==> src/rtl/nibbler_pkg.sv <==
// Shared types for the parametrised Nibbler accumulator core:
// opcode and FSM state encodings plus instruction field positions.
package nibbler_pkg;

  typedef enum logic [3:0] {
    OP_NOP   = 4'd0,
    OP_LIT   = 4'd1,
    OP_ADDI  = 4'd2,
    OP_NANDI = 4'd3,
    OP_CMPI  = 4'd4,
    OP_IN    = 4'd5,
    OP_OUT   = 4'd6,
    OP_JMP   = 4'd7,
    OP_JC    = 4'd8,
    OP_JNC   = 4'd9,
    OP_JZ    = 4'd10,
    OP_JNZ   = 4'd11,
    OP_CALL  = 4'd12,
    OP_RET   = 4'd13,
    OP_HALT  = 4'd14,
    OP_RSVD  = 4'd15
  } opcode_t;

  typedef enum logic [1:0] {
    FETCH   = 2'd0,
    EXEC    = 2'd1,
    WAIT_IN = 2'd2,
    HALT    = 2'd3
  } state_t;

  // Opcode sits directly above the operand; this is its LSB for the default AW.
  localparam int OPC_LSB = 12;
  localparam int PORT_W  = 4;

endpackage

==> src/rtl/nibbler_stack.sv <==
// Return-address LIFO for CALL/RET. dout shows the top entry; the core
// guards push with full and pop with empty, and never requests both at once.
module nibbler_stack #(
  parameter int DEPTH = 4,
  parameter int W     = 12
) (
  input  logic         clk,
  input  logic         reset,
  input  logic         push,
  input  logic         pop,
  input  logic [W-1:0] din,
  output logic [W-1:0] dout,
  output logic         full,
  output logic         empty
);

  localparam int CW = $clog2(DEPTH + 1);
  localparam int ND = 1 << CW;

  logic [W-1:0]  mem [ND];
  logic [CW-1:0] count;

  assign full  = (count == CW'(DEPTH));
  assign empty = (count == '0);
  assign dout  = mem[count - CW'(1)];

  always_ff @(posedge clk or negedge reset) begin
    if (!reset) begin
      count <= '0;
    end else if (push) begin
      count <= count + CW'(1);
    end else if (pop) begin
      count <= count - CW'(1);
    end
  end

  // Storage is not reset: entries above count are never read.
  always_ff @(posedge clk) begin
    if (push) mem[count] <= din;
  end

  push_pop_exclusive: assert property (@(posedge clk) disable iff (!reset) !(push && pop));

endmodule

==> src/rtl/nibbler_core.sv <==
// Parametrised Nibbler accumulator core: two-cycle FETCH/EXEC machine with
// handshaked input ports, strobed output ports, CALL/RET stack and HALT/error.
module nibbler_core
  import nibbler_pkg::*;
#(
  parameter int DW          = 4,
  parameter int AW          = 12,
  parameter int NPORT       = 3,
  parameter int STACK_DEPTH = 4
) (
  input  logic                clk,
  input  logic                reset,
  output logic [AW-1:0]       prog_addr,
  input  logic [4+AW-1:0]     prog_data,
  input  logic [NPORT*DW-1:0] in_data,
  input  logic [NPORT-1:0]    in_valid,
  output logic [NPORT-1:0]    in_ready,
  output logic [NPORT*DW-1:0] out_data,
  output logic [NPORT-1:0]    out_valid,
  output logic [DW-1:0]       acc,
  output logic                c_flag,
  output logic                z_flag,
  output logic                halted,
  output logic                err,
  output logic [1:0]          dbg_state
);

  state_t          state;
  logic [AW-1:0]   pc;
  logic [AW+3:0]   ir;
  opcode_t         opc;
  logic [AW-1:0]   target;
  logic [DW-1:0]   imm;
  logic [PORT_W-1:0] port;
  logic            port_ok, in_hit, in_ctx;
  logic [DW-1:0]   in_sel;
  logic [DW:0]     sum;
  logic            stk_push, stk_pop, stk_full, stk_empty;
  logic [AW-1:0]   stk_dout;

  assign opc       = opcode_t'(ir[AW +: 4]);
  assign target    = ir[AW-1:0];
  assign imm       = ir[DW-1:0];
  assign port      = ir[PORT_W-1:0];
  assign prog_addr = pc;
  assign dbg_state = state;
  assign sum       = {1'b0, acc} + {1'b0, imm};

  always_comb begin
    port_ok = 1'b0;
    in_hit  = 1'b0;
    in_sel  = '0;
    for (int i = 0; i < NPORT; i++) begin
      if (port == PORT_W'(i)) begin
        port_ok = 1'b1;
        in_hit  = in_valid[i];
        in_sel  = in_data[i*DW +: DW];
      end
    end
  end

  // Input handshake: a word transfers in the cycle where in_valid[p] and
  // in_ready[p] are both high; in_ready is only raised for the addressed port.
  assign in_ctx = ((state == EXEC) && (opc == OP_IN)) || (state == WAIT_IN);
  always_comb begin
    in_ready = '0;
    for (int i = 0; i < NPORT; i++) begin
      in_ready[i] = in_ctx && (port == PORT_W'(i)) && in_valid[i];
    end
  end

  assign stk_push = (state == EXEC) && (opc == OP_CALL) && !stk_full;
  assign stk_pop  = (state == EXEC) && (opc == OP_RET) && !stk_empty;

  nibbler_stack #(.DEPTH(STACK_DEPTH), .W(AW)) u_stack (
    .clk   (clk),
    .reset (reset),
    .push  (stk_push),
    .pop   (stk_pop),
    .din   (pc),
    .dout  (stk_dout),
    .full  (stk_full),
    .empty (stk_empty)
  );

  always_ff @(posedge clk or negedge reset) begin
    if (!reset) begin
      state     <= FETCH;
      pc        <= '0;
      ir        <= '0;
      acc       <= '0;
      c_flag    <= 1'b0;
      z_flag    <= 1'b0;
      out_data  <= '0;
      out_valid <= '0;
      halted    <= 1'b0;
      err       <= 1'b0;
    end else begin
      out_valid <= '0;
      case (state)
        FETCH: begin
          ir    <= prog_data;
          pc    <= pc + AW'(1);
          state <= EXEC;
        end
        EXEC: begin
          state <= FETCH;
          case (opc)
            OP_LIT: begin
              acc    <= imm;
              z_flag <= (imm == '0);
            end
            OP_ADDI: begin
              {c_flag, acc} <= sum;
              z_flag        <= (sum[DW-1:0] == '0);
            end
            OP_NANDI: begin
              acc    <= ~(acc & imm);
              z_flag <= ((acc & imm) == '1);
            end
            OP_CMPI: begin
              c_flag <= (acc >= imm);
              z_flag <= (acc == imm);
            end
            OP_IN: begin
              // Unknown ports read as zero and never stall.
              if (!port_ok) begin
                acc    <= '0;
                z_flag <= 1'b1;
              end else if (in_hit) begin
                acc    <= in_sel;
                z_flag <= (in_sel == '0);
              end else begin
                state <= WAIT_IN;
              end
            end
            OP_OUT: begin
              for (int i = 0; i < NPORT; i++) begin
                if (port == PORT_W'(i)) begin
                  out_data[i*DW +: DW] <= acc;
                  out_valid[i]         <= 1'b1;
                end
              end
            end
            OP_JMP: pc <= target;
            OP_JC:  if (c_flag)  pc <= target;
            OP_JNC: if (!c_flag) pc <= target;
            OP_JZ:  if (z_flag)  pc <= target;
            OP_JNZ: if (!z_flag) pc <= target;
            OP_CALL: begin
              if (stk_full) begin
                err    <= 1'b1;
                halted <= 1'b1;
                state  <= HALT;
              end else begin
                pc <= target;
              end
            end
            OP_RET: begin
              if (stk_empty) begin
                err    <= 1'b1;
                halted <= 1'b1;
                state  <= HALT;
              end else begin
                pc <= stk_dout;
              end
            end
            OP_HALT: begin
              halted <= 1'b1;
              state  <= HALT;
            end
            default: ;
          endcase
        end
        WAIT_IN: begin
          if (in_hit) begin
            acc    <= in_sel;
            z_flag <= (in_sel == '0);
            state  <= FETCH;
          end
        end
        default: ;
      endcase
    end
  end

endmodule

==> config.mk <==
export PLATFORM = asap7
export DESIGN_NAME = nibbler_core
export DESIGN_NICKNAME = d
export VERILOG_FILES = /design/src/rtl/nibbler_pkg.sv /design/src/rtl/nibbler_stack.sv /design/src/rtl/nibbler_core.sv
export SDC_FILE = /design/constraint.sdc
export NUM_CORES = 1
export LEC_CHECK = 0
export ABC_AREA = 1
export BUFFER_PORTS_ARGS = -buffer_cell BUFx4_ASAP7_75t_R
export CAP_MARGIN = 10
export CORE_ASPECT_RATIO = 0.6
export CORE_UTILIZATION = 40
export CORNER = TC
export DETAILED_ROUTE_END_ITERATION = 10
export PLACE_DENSITY = 0.64
export SETUP_SLACK_MARGIN = 30.0
export SLEW_MARGIN = 20
export SYNTH_ARGS = -nofsm -noshare
export SYNTH_HDL_FRONTEND = slang
export SYNTH_SLANG_ARGS = --single-unit
==> constraint.sdc <==
# times in ps, capacitances in fF
create_clock -name clk -period 854 [get_ports clk]
set_input_delay 128.1 -clock clk [delete_from_list [all_inputs] [get_ports clk]]
set_output_delay 128.1 -clock clk [all_outputs]
set_load 5 [all_outputs]
==> asap7_excerpts/config.mk <==
# From asap7/config.mk (excerpt)
# The design's config.mk overrides what is set with ?=.
export DONT_USE_CELLS          = *x1p*_ASAP7* *xp*_ASAP7*
export DONT_USE_CELLS          += SDF* ICG*
export PLACE_DENSITY ?= 0.60
export MIN_ROUTING_LAYER       ?= M2
export MIN_CLK_ROUTING_LAYER   ?= M4
export MAX_ROUTING_LAYER       ?= M7
==> asap7_excerpts/tech.lef <==
# From asap7/lef/asap7_tech_1x_201209.lef (excerpt)
LAYER M1
  TYPE ROUTING ;
  DIRECTION VERTICAL ;
  PITCH 0.036 ;
  WIDTH 0.018 ;
END M1
LAYER M2
  TYPE ROUTING ;
  DIRECTION HORIZONTAL ;
  WIDTH 0.018 ;
  PITCH 0.045 0.036 ;
END M2
LAYER M3
  TYPE ROUTING ;
  DIRECTION VERTICAL ;
  PITCH 0.036 ;
  WIDTH 0.018 ;
END M3
LAYER M4
  TYPE ROUTING ;
  DIRECTION HORIZONTAL ;
  PITCH 0.048 ;
  WIDTH 0.024 ;
END M4
LAYER M5
  TYPE ROUTING ;
  DIRECTION VERTICAL ;
  PITCH 0.048 ;
  WIDTH 0.024 ;
END M5
LAYER M6
  TYPE ROUTING ;
  DIRECTION HORIZONTAL ;
  PITCH 0.064 ;
  WIDTH 0.032 ;
END M6
LAYER M7
  TYPE ROUTING ;
  DIRECTION VERTICAL ;
  PITCH 0.064 ;
  WIDTH 0.032 ;
  TYPE ROUTING ;
  DIRECTION VERTICAL ;
END M7
# From asap7/lef/asap7sc7p5t_28_R_1x_220121a.lef (excerpt)
SITE asap7sc7p5t
  CLASS CORE ;
  SIZE 0.054 BY 0.270 ;
END asap7sc7p5t
==> asap7_excerpts/setRC.tcl <==
# From asap7/setRC.tcl (excerpt)
# kohm/um and fF/um, for estimates until the routed wires are extracted.
set_layer_rc -layer M2 -resistance 4.62311E-02 -capacitance 1.84542E-01
set_layer_rc -layer M3 -resistance 3.63251E-02 -capacitance 1.53955E-01
set_layer_rc -layer M4 -resistance 2.03083E-02 -capacitance 1.89434E-01
set_layer_rc -layer M5 -resistance 1.93005E-02 -capacitance 1.71593E-01
set_layer_rc -layer M6 -resistance 1.18619E-02 -capacitance 1.76146E-01
set_layer_rc -layer M7 -resistance 1.25311E-02 -capacitance 1.47030E-01
set_wire_rc -signal -resistance 3.23151E-02 -capacitance 1.73323E-01
set_wire_rc -clock -resistance 5.13971E-02 -capacitance 1.44549E-01
==> asap7_excerpts/cells.lib <==
/* Excerpt of the cell library that the flow read, with its values unchanged. Cells: for some kinds
   of gate, the type with the most total area after synthesis of the first run. It also covers part
   of the worst setup path after synthesis of the first run. Delay tables are given for some arcs of
   that path. All files have the units and conditions of the first. Everything else is left out. */
/* asap7/lib/NLDM/asap7sc7p5t_AO_RVT_TT_nldm_211120.lib.gz */
library (asap7sc7p5t_AO_RVT_TT_nldm_211120) {
  delay_model : table_lookup;
  capacitive_load_unit (1,ff);
  leakage_power_unit : "1pW";
  time_unit : "1ps";
  voltage_unit : "1V";
  nom_temperature : 25;
  nom_voltage : 0.7;
  operating_conditions (PVT_0P7V_25C) {
    process : 1;
    temperature : 25;
    voltage : 0.7;
  }
  lu_table_template (delay_template_7x7_x1) {
    variable_1 : input_net_transition;
    variable_2 : total_output_net_capacitance;
  }
  cell (AO21x1_ASAP7_75t_R) {
    area : 0.08748;
    pin (Y) {
      direction : output;
      function : "(A1 * A2) + (B)";
      timing () {
        related_pin : "A2";
        timing_sense : positive_unate;
        timing_type : combinational;
        cell_rise (delay_template_7x7_x1) {
          index_1 ("5, 10, 20, 40, 80, 160, 320");
          index_2 ("0.72, 1.44, 2.88, 5.76, 11.52, 23.04, 46.08");
          values ( \
            "16.8038, 20.1051, 26.1078, 37.6107, 60.3662, 105.754, 196.461", \
            "18.3292, 21.6238, 27.6304, 39.1432, 61.905, 107.305, 198.041", \
            "21.2231, 24.5057, 30.5382, 42.0399, 64.8235, 110.225, 200.943", \
            "25.2341, 28.6033, 34.7902, 46.37, 69.168, 114.581, 205.303", \
            "30.7877, 34.2057, 40.339, 51.9906, 75.0325, 120.461, 211.18", \
            "38.0617, 41.5957, 47.7751, 59.34, 82.2048, 127.989, 218.891", \
            "47.2921, 51.3045, 57.6855, 69.2553, 92.0466, 137.555, 229.176" \
          );
        }
      }
    }
    pin (A1) {
      direction : input;
      capacitance : 0.556025;
    }
    pin (A2) {
      direction : input;
      capacitance : 0.57002;
    }
    pin (B) {
      direction : input;
      capacitance : 0.570737;
    }
  }
}
/* asap7/lib/NLDM/asap7sc7p5t_INVBUF_RVT_TT_nldm_220122.lib.gz */
library (asap7sc7p5t_INVBUF_RVT_TT_nldm_211120) {
  lu_table_template (delay_template_7x7_x1) {
    variable_1 : input_net_transition;
    variable_2 : total_output_net_capacitance;
  }
  cell (BUFx2_ASAP7_75t_R) {
    area : 0.0729;
    pin (Y) {
      direction : output;
      function : "A";
      timing () {
        related_pin : "A";
        timing_sense : positive_unate;
        timing_type : combinational;
        cell_rise (delay_template_7x7_x1) {
          index_1 ("5, 10, 20, 40, 80, 160, 320");
          index_2 ("1.44, 2.88, 5.76, 11.52, 23.04, 46.08, 92.16");
          values ( \
            "17.1391, 20.4947, 26.5415, 38.1179, 60.9729, 106.576, 197.685", \
            "18.9382, 22.2233, 28.3809, 39.8884, 62.7182, 108.327, 199.436", \
            "22.2077, 25.515, 31.5351, 43.0399, 65.9169, 111.526, 202.637", \
            "27.6291, 31.04, 37.1229, 48.6769, 71.4952, 117.088, 208.215", \
            "34.9755, 38.488, 44.615, 56.2311, 79.1033, 124.755, 215.846", \
            "44.65, 48.4698, 54.6971, 66.3408, 89.2373, 135.164, 226.117", \
            "56.8816, 61.3067, 67.9985, 79.7046, 102.412, 148.057, 239.265" \
          );
        }
      }
    }
    pin (A) {
      direction : input;
      capacitance : 0.534279;
    }
  }
}
/* asap7/lib/NLDM/asap7sc7p5t_OA_RVT_TT_nldm_211120.lib.gz */
library (asap7sc7p5t_OA_RVT_TT_nldm_211120) {
  cell (OA21x2_ASAP7_75t_R) {
    area : 0.10206;
    leakage_power () {
      value : 177.822;
    }
    pin (Y) {
      direction : output;
      function : "(A1 * B) + (A2 * B)";
    }
    pin (A1) {
      direction : input;
      capacitance : 0.554684;
    }
    pin (A2) {
      direction : input;
      capacitance : 0.584891;
    }
    pin (B) {
      direction : input;
      capacitance : 0.572654;
    }
  }
}
/* asap7/lib/NLDM/asap7sc7p5t_SEQ_RVT_TT_nldm_220123.lib */
library (asap7sc7p5t_SEQ_RVT_TT_nldm_220123) {
  cell (DFFHQNx1_ASAP7_75t_R) {
    area : 0.2916;
    leakage_power () {
      value : 229.737;
    }
    pin (QN) {
      direction : output;
      function : "IQN";
    }
    pin (CLK) {
      direction : input;
      capacitance : 0.474736;
    }
    pin (D) {
      direction : input;
      capacitance : 0.558822;
    }
    ff (IQN,IQNN) {
      clocked_on : "CLK";
      next_state : "!D";
    }
  }
}
/* asap7/lib/NLDM/asap7sc7p5t_SIMPLE_RVT_TT_nldm_211120.lib.gz */
library (asap7sc7p5t_SIMPLE_RVT_TT_nldm_211120) {
  cell (NAND2x1_ASAP7_75t_R) {
    area : 0.08748;
    leakage_power () {
      value : 91.2355;
    }
    pin (Y) {
      direction : output;
      function : "(!A) + (!B)";
    }
    pin (A) {
      direction : input;
      capacitance : 0.990183;
    }
    pin (B) {
      direction : input;
      capacitance : 0.990331;
    }
  }
  cell (NOR2x1_ASAP7_75t_R) {
    area : 0.08748;
    leakage_power () {
      value : 82.0628;
    }
    pin (Y) {
      direction : output;
      function : "(!A * !B)";
    }
    pin (A) {
      direction : input;
      capacitance : 1.00136;
    }
    pin (B) {
      direction : input;
      capacitance : 1.01718;
    }
  }
}
; The excerpt's cells in the synthesized netlist of the first run
[synth_cells_by_type]
columns = cell, n, total_area_um2
row1 = DFFHQNx1, 84, 24.494
row2 = NAND2x1, 111, 9.710
row3 = NOR2x1, 104, 9.098
row4 = OA21x2, 67, 6.838
row5 = AO21x1, 67, 5.861
row6 = BUFx2, 21, 1.531
row7 = types not in the excerpt (33), 424, 59.268
row8 = all cells, 878, 116.800

; Slew, load and delay along the worst setup path after synthesis of the first run
; Ideal clock, no wire load.
[synth_launch]
kind = register to output
launch_clock_arrival_ps = 0.0
[synth_path_arcs]
columns = cell, arc, edge_in_out, in_slew_ps, output_load_fF, arc_delay_ps, t_out_ps
row1 = DFFASRHQNx1, CLK->QN, rise->rise, 0.0, 3.89, 68.2, 68.2
row2 = INVx2, A->Y, rise->fall, 47.7, 7.61, 29.5, 97.7
row3 = NOR2x2, B->Y, fall->rise, 34.8, 8.50, 31.9, 129.5
row4 = BUFx2, A->Y, rise->rise, 45.0, 7.47, 41.5, 171.0
row5 = AO21x1, A2->Y, rise->rise, 36.8, 1.77, 29.4, 200.4
row6 = AND3x1, A->Y, rise->rise, 20.4, 5.00, 45.0, 245.5
[synth_path_end]
arrival_ps = 245.5
required_time_ps = 725.9
setup_slack_ps = 480.4

==> results.py, run 1 <==
metrics = {
    "clocking": {
        "ctsHoldBuffers": 0,
        "cts_resized": 0,
        "clkSinkCount": 140,
        "cts_tree": "done",
        "cts_setup_buffers": 0,
        "htreeDepth": 4,
        "clock_latency_ps": 79,
        "clkSlewWorstSetupHoldPaths_ps": 13,
        "cts_made_buffers": 17,
        "cts_root_buf": "BUFx8",
        "cts_max_path_buffers": 2,
    },
    "sta": {
        "relSlewSlack_pct": 30.6,
        "worst_pin_slew_ps": 222,
        "hold_violations": 0,
        "grt_setup_unrepaired": "false",
        "setup-violations-final": 0,
        "fmax_mhz": 1940,
        "setup-tns-final_ps": 0,
        "finalClockSkew_ps": 6.19,
        "maxSlewViolCount": 0,
        "finalCritPeriodShare_pct": 60.2,
        "period_needed_ps": 514,
        "setup_ws_ps": 340,
    },
    "place": {
        "place_hpwl_mm": 1.84,
        "gp_congestion": 0.571,
        "numPortBuffers": 72,
        "post-place-ws_ps": 393,
    },
    "drt": {
        "first_pass_iters": 3,
        "wl_m4_um": 232,
        "wl_m2_mm": 1.18,
        "avgRoutedWirePerCell_um": 2.31,
        "first_iter_violations": 161,
        "vias_per_cell": 7.26,
        "routed.top_layer": "M5",
        "drc_errors": 0,
        "num_vias": 7838,
        "drtAntennaViolNets": 0,
        "m3WireLength_mm": 1.01,
        "routed_wl_mm": 2.50,
    },
    "critical_path": {
        "crit_required_ps": 726,
        "r2r_end": "u_stack.mem[6][11]",
        "arrival_ps": 386,
        "startpoint": "ir[3]",
        "crit_path_start_kind": "register",
        "r2r-start": "u_stack.count[0]",
        "critPathKind": "register to output port",
        "cp_max_fo": 11,
        "reg2reg_depth": 6,
        "worstSetupEndpointType": "output port",
        "crit_end": "in_ready[0]",
        "r2r_slack_ps": 385,
    },
    "power_and_ir_drop": {
        "finalPower_mw": 1.27,
        "leakage_nw": 107,
        "p_per_area_nw_per_um2": 9750,
        "peakVddDrop_mv": 2.59,
    },
    "yosys": {
        "ys_top_cells_by_area": "DFFHQNx1 (21%), DFFASRHQNx1 (18%), NAND2x1 (8.3%)",
        "syn_avg_cell_area_sq_um": 0.133,
        "synth.cell_area_sq_um": 117,
        "seq_area_frac_synth_pct": 39.1,
        "synthCells": 878,
        "yosys_most_used_dff": "DFFHQNx1",
        "yosysUniqueCellTypes": 39,
        "post-synth-top-count-cell": "NAND2x1",
        "yosys_warnings": 2,
        "synthTopCellsByCount": "NAND2x1 (111), NOR2x1 (104), INVx1 (88)",
        "async_flop_share_pct": 40.0,
        "synth_top_area_share_pct": 21.0,
        "yosysTopAreaCell": "DFFHQNx1",
        "synth.ff_latch_count": 140,
    },
    "global_routing": {
        "track_usage_pct": 8.42,
        "grt_max_degree": 57,
        "grt_pass1_wl_mm": 3.80,
        "gr-total-overflow": 0,
        "grt_pass1_vias": 6921,
    },
    "die": {
        "ioPinCount": 73,
        "die_x_um": 24.1,
        "initial_utilization_pct": 40.9,
        "die_height_um": 15.2,
        "placementRows": 48,
        "core_sq_um": 286,
        "dieArea_sq_um": 367,
    },
    "final_layout": {
        "antenna_cells": 0,
        "n_fill_cell": 1435,
        "syn2layout_area_growth_pct": 11.7,
        "drive_above_1_share_pct": 25.0,
        "fin_nets": 1007,
    },
    "hold_path": {
        "hold_path_class": "register to register",
    },
    "job": {
        "cap_violations": 0,
    },
    "outcome": {
        "status": "finished, final reports clean",
    },
}
## logic make-up after synthesis
group                      count (synthesis)  share of synthesized area, %
and+or+nand+nor                          305                          24.9
other                                      1                        0.0374
DFF                                      140                          39.1
AOI/OAI and AO/OA                        266                          25.0
adders and majority gates                  3                         0.524
xor gates and xnor gates                   9                          1.24
buffers and inverters                    154                          9.22
## cell type report
| class | instances | area (sq um) | share of cell area (%) |
|---|---|---|---|
| tap | 96 | 2.80 | 2.15 |
| sequential | 140 | 45.7 | 35.0 |
| tie | 56 | 2.45 | 1.88 |
| clock buffer | 24 | 6.59 | 5.05 |
| clock inverter | 8 | 0.656 | 0.503 |
| inverter | 101 | 4.67 | 3.58 |
| timing repair buffer | 72 | 7.35 | 5.63 |
| multi-input combinational | 583 | 60.3 | 46.2 |
## placed cells by master (no fill, tap or decap), types with 3 or more instances in the layout
master	n
AND2x2	15
AND3x1	18
AND5x1	3
AO21x1	67
AO21x2	10
AOI21x1	28
AOI22x1	6
BUFx16f	16
BUFx4	72
DFFASRHQNx1	56
DFFHQNx1	84
FAx1	3
INVx1	88
INVx2	10
INVx3	8
NAND2x1	111
NAND2x2	6
NAND3x1	5
NOR2x1	104
NOR2x2	5
NOR3x1	14
OA21x2	67
OA22x2	14
OAI21x1	52
OAI22x1	18
OR3x1	20
TIEHIx1	56
XNOR2x2	3
XOR2x2	6
## worst min path at each step
| stage | endpoint | depth (start not counted) | from | slack, ps |
|---|---|---|---|---|
| after global routing | halted | 1 | halted | 59 |
| after global placement | halted | 1 | halted | 56 |
| after floorplan | err | 1 | err | 54 |
| after CTS | halted | 1 | halted | 57 |
| final | halted | 1 | halted | 56 |
| after detailed placement | halted | 1 | halted | 56 |
## report_power, final
part           switching, mW  internal, mW
Sequential            0.0854         0.300
Combinational          0.376         0.255
Clock                 0.0910         0.166
Total                  0.552         0.721
## per-layer routing
metal	track usage, %	up-vias
M7	0	-
M6	0	0
M5	1.86	0
M4	3.21	72
M3	13.3	400
M2	23.2	4369
M1	-	2997
## state kept, by name, summed over array words and instances, names as in the netlist
name,cells
acc,4
c_flag,1
dbg_state,2
err,1
halted,1
ir,16
out_data,12
out_valid,3
prog_addr,12
u_stack.count,3
u_stack.mem,84
z_flag,1
## metrics by stage
step	instance area, sq um	hold WS [ps]	utilization [%]	instances
3_3_place_gp	123	56.3	43.2	1048
3_5_place_dp	123	55.6	43.2	1048
6_report	130	55.9	45.7	1080
4_1_cts	130	56.7	45.7	1080
5_1_grt	130	59.1	45.7	1080
2_1_floorplan	119	53.7	-	933
## critical path, cell delays in order, from the launching register on
cell and delay (ps):
DFFASRHQNx1 97, NAND2x1 89, NOR2x1 57, AND3x1 31, BUFx4 30
Note: power is estimated with default switching activity, not from simulation.
==> run 2: changes to the inputs <==
--- a/config.mk
+++ b/config.mk
@@ -12,7 +12,7 @@
 export CORE_UTILIZATION = 40
 export CORNER = TC
 export DETAILED_ROUTE_END_ITERATION = 10
-export PLACE_DENSITY = 0.64
+export PLACE_DENSITY = 0.66
 export SETUP_SLACK_MARGIN = 30.0
 export SLEW_MARGIN = 20
 export SYNTH_ARGS = -nofsm -noshare
==> constraint.sdc (replaced) <==
# times in ps, capacitances in fF
create_clock -name clk -period 465 [get_ports clk]
set_input_delay 69.75 -clock clk [delete_from_list [all_inputs] [get_ports clk]]
set_output_delay 69.75 -clock clk [all_outputs]
set_load 5 [all_outputs]
==> results.py, run 2 (same netlist as run 1, synthesis figures left out) <==
metrics = {
    "die": {
        "initial_utilization_pct": 40.9,
        "dieArea_sq_um": 367,
        "placementRows": 48,
        "core_sq_um": 286,
        "ioPinCount": 73,
        "die_x_um": 24.1,
        "die_height_um": 15.2,
    },
    "drt": {
        "drc_errors": 0,
        "num_vias": 8026,
        "vias_per_cell": 7.30,
        "avgRoutedWirePerCell_um": 2.33,
        "first_iter_violations": 162,
        "drtAntennaViolNets": 0,
        "first_pass_iters": 3,
        "routed_wl_mm": 2.57,
    },
    "sta": {
        "finalClockSkew_ps": 6.83,
        "relSlewSlack_pct": 48.2,
        "setup-tns-final_ps": 0,
        "fmax_mhz": 2370,
        "period_needed_ps": 421,
        "setup-violations-final": 0,
        "finalCritPeriodShare_pct": 90.6,
        "grt_setup_unrepaired": "false",
        "maxSlewViolCount": 0,
        "hold_violations": 0,
        "worst_pin_slew_ps": 166,
    },
    "critical_path": {
        "startpoint": "ir[14]",
        "cp_max_fo": 8,
        "critPathKind": "register to output port",
        "crit_path_start_kind": "register",
        "crit_required_ps": 395,
        "arrival_ps": 351,
        "r2r_end": "prog_addr[9]",
        "r2r-start": "u_stack.count[0]",
        "r2r_slack_ps": 75,
        "crit_end": "in_ready[0]",
        "reg2reg_depth": 8,
        "worstSetupEndpointType": "output port",
    },
    "final_layout": {
        "reg.largest.list": "u_stack.mem x84, ir x16",
        "fin_nets": 1026,
        "syn2layout_area_growth_pct": 12.8,
        "multi_input_area_sq_um": 60.3,
        "antenna_cells": 0,
        "n_fill_cell": 1451,
        "layout_commonest_cell": "NAND2x1",
        "seq_area_sq_um": 45.7,
        "largest_reg_flops": 84,
        "final_cell_mix": "NAND2x1 (111), NOR2x1 (104), INVx1 (88), DFFHQNx1 (84), BUFx4 (72)",
        "largest_register": "u_stack.mem",
        "drive_above_1_share_pct": 26.4,
    },
    "power_and_ir_drop": {
        "p_per_area_nw_per_um2": 17800,
        "swShare_pct": 44.3,
        "internal_power_mw": 1.30,
        "p_switching_mw": 1.04,
        "p_seq_share_pct": 29.1,
        "p_clk_share_pct": 19.0,
        "leakage_nw": 109,
        "peakVddDrop_mv": 6.45,
        "finalPower_mw": 2.34,
        "pwr-share-comb_pct": 51.9,
    },
    "clocking": {
        "clock_latency_ps": 79,
        "htreeDepth": 4,
        "cts_root_buf": "BUFx8",
        "clkSinkCount": 140,
        "cts_made_buffers": 17,
        "cts_resized": 0,
        "cts_tree": "done",
        "clkSlewWorstSetupHoldPaths_ps": 13,
        "cts_setup_buffers": 1,
        "cts_max_path_buffers": 2,
        "ctsHoldBuffers": 0,
    },
    "global_routing": {
        "grt_pass1_wl_mm": 3.95,
        "track_usage_pct": 8.67,
        "grt_pass1_vias": 7180,
        "grt_max_degree": 57,
        "gr-total-overflow": 0,
    },
    "place": {
        "gp_congestion": 0.602,
        "place_hpwl_mm": 1.89,
        "numPortBuffers": 72,
    },
    "job": {
        "cap_violations": 0,
    },
    "hold_path": {
        "hold_path_class": "primary input to async pin",
    },
    "outcome": {
        "status": "finished, final reports clean",
    },
}
[run 2: power by group through the flow]
stage | Clock [mW] | Sequential [mW] | Combinational (mW)
4_1_cts | 0.448 | 0.681 | 1.21
6_report | 0.444 | 0.681 | 1.22
3_5_place_dp | 0 | 0.690 | 1.20
2_1_floorplan | 0 | 0.646 | 1.08
5_1_grt | 0.461 | 0.689 | 1.27
3_3_place_gp | 0 | 0.691 | 1.20
[run 2: final cells by class]
class                   count  share of cell area [%]
multi-input cells         583                    45.7
flip-flops and latches    140                    34.7
repair buffers             91                    6.89
clock buffers              20                    4.29
inverters                 101                    3.54
well taps                  96                    2.13
tie cells                  56                    1.86
clock inverters            12                   0.830
[run 2: worst min path at each step]
stage                               to  slack [ps]  cells after the start
after detailed placement        halted          57                      1
after CTS                 out_valid[2]          16                      1
final                     out_valid[2]          14                      1
after floorplan                 acc[0]          49                      0
after global routing       out_data[5]          13                      1
after global placement             err          56                      1
[run 2: per-layer routing]
metal	vias to the layer above	GRT usage [%]	wire, um
M7	-	0	0
M5	0	1.74	72
M1	3035	-	-
M2	4441	23.4	1180
M6	0	0	0
M3	478	14.1	1040
M4	72	3.44	278
[run 2: worst max-delay path: stages (launching register included)]
cell and delay (ps):
DFFASRHQNx1 79, NOR2x1 39, NAND2x1 26, NOR2x1 36
AO21x1 41, AND3x1 21, BUFx4 30
[run 2: per-stage QoR]
stage / hold slack (ps) / instance area (sq um) / cells / util, % / setup WS [ps]
final: 14.5 / 132 / 1099 / 46.1 / 43.9
after global routing: 13.1 / 132 / 1099 / 46.1 / 32.7
after CTS: 15.9 / 132 / 1097 / 46.1 / 33.6
after detailed placement: 56.8 / 125 / 1064 / 43.7 / 81.3
after global placement: 56.1 / 125 / 1064 / 43.7 / 87.0
after floorplan: 48.6 / 119 / 933 / - / 104
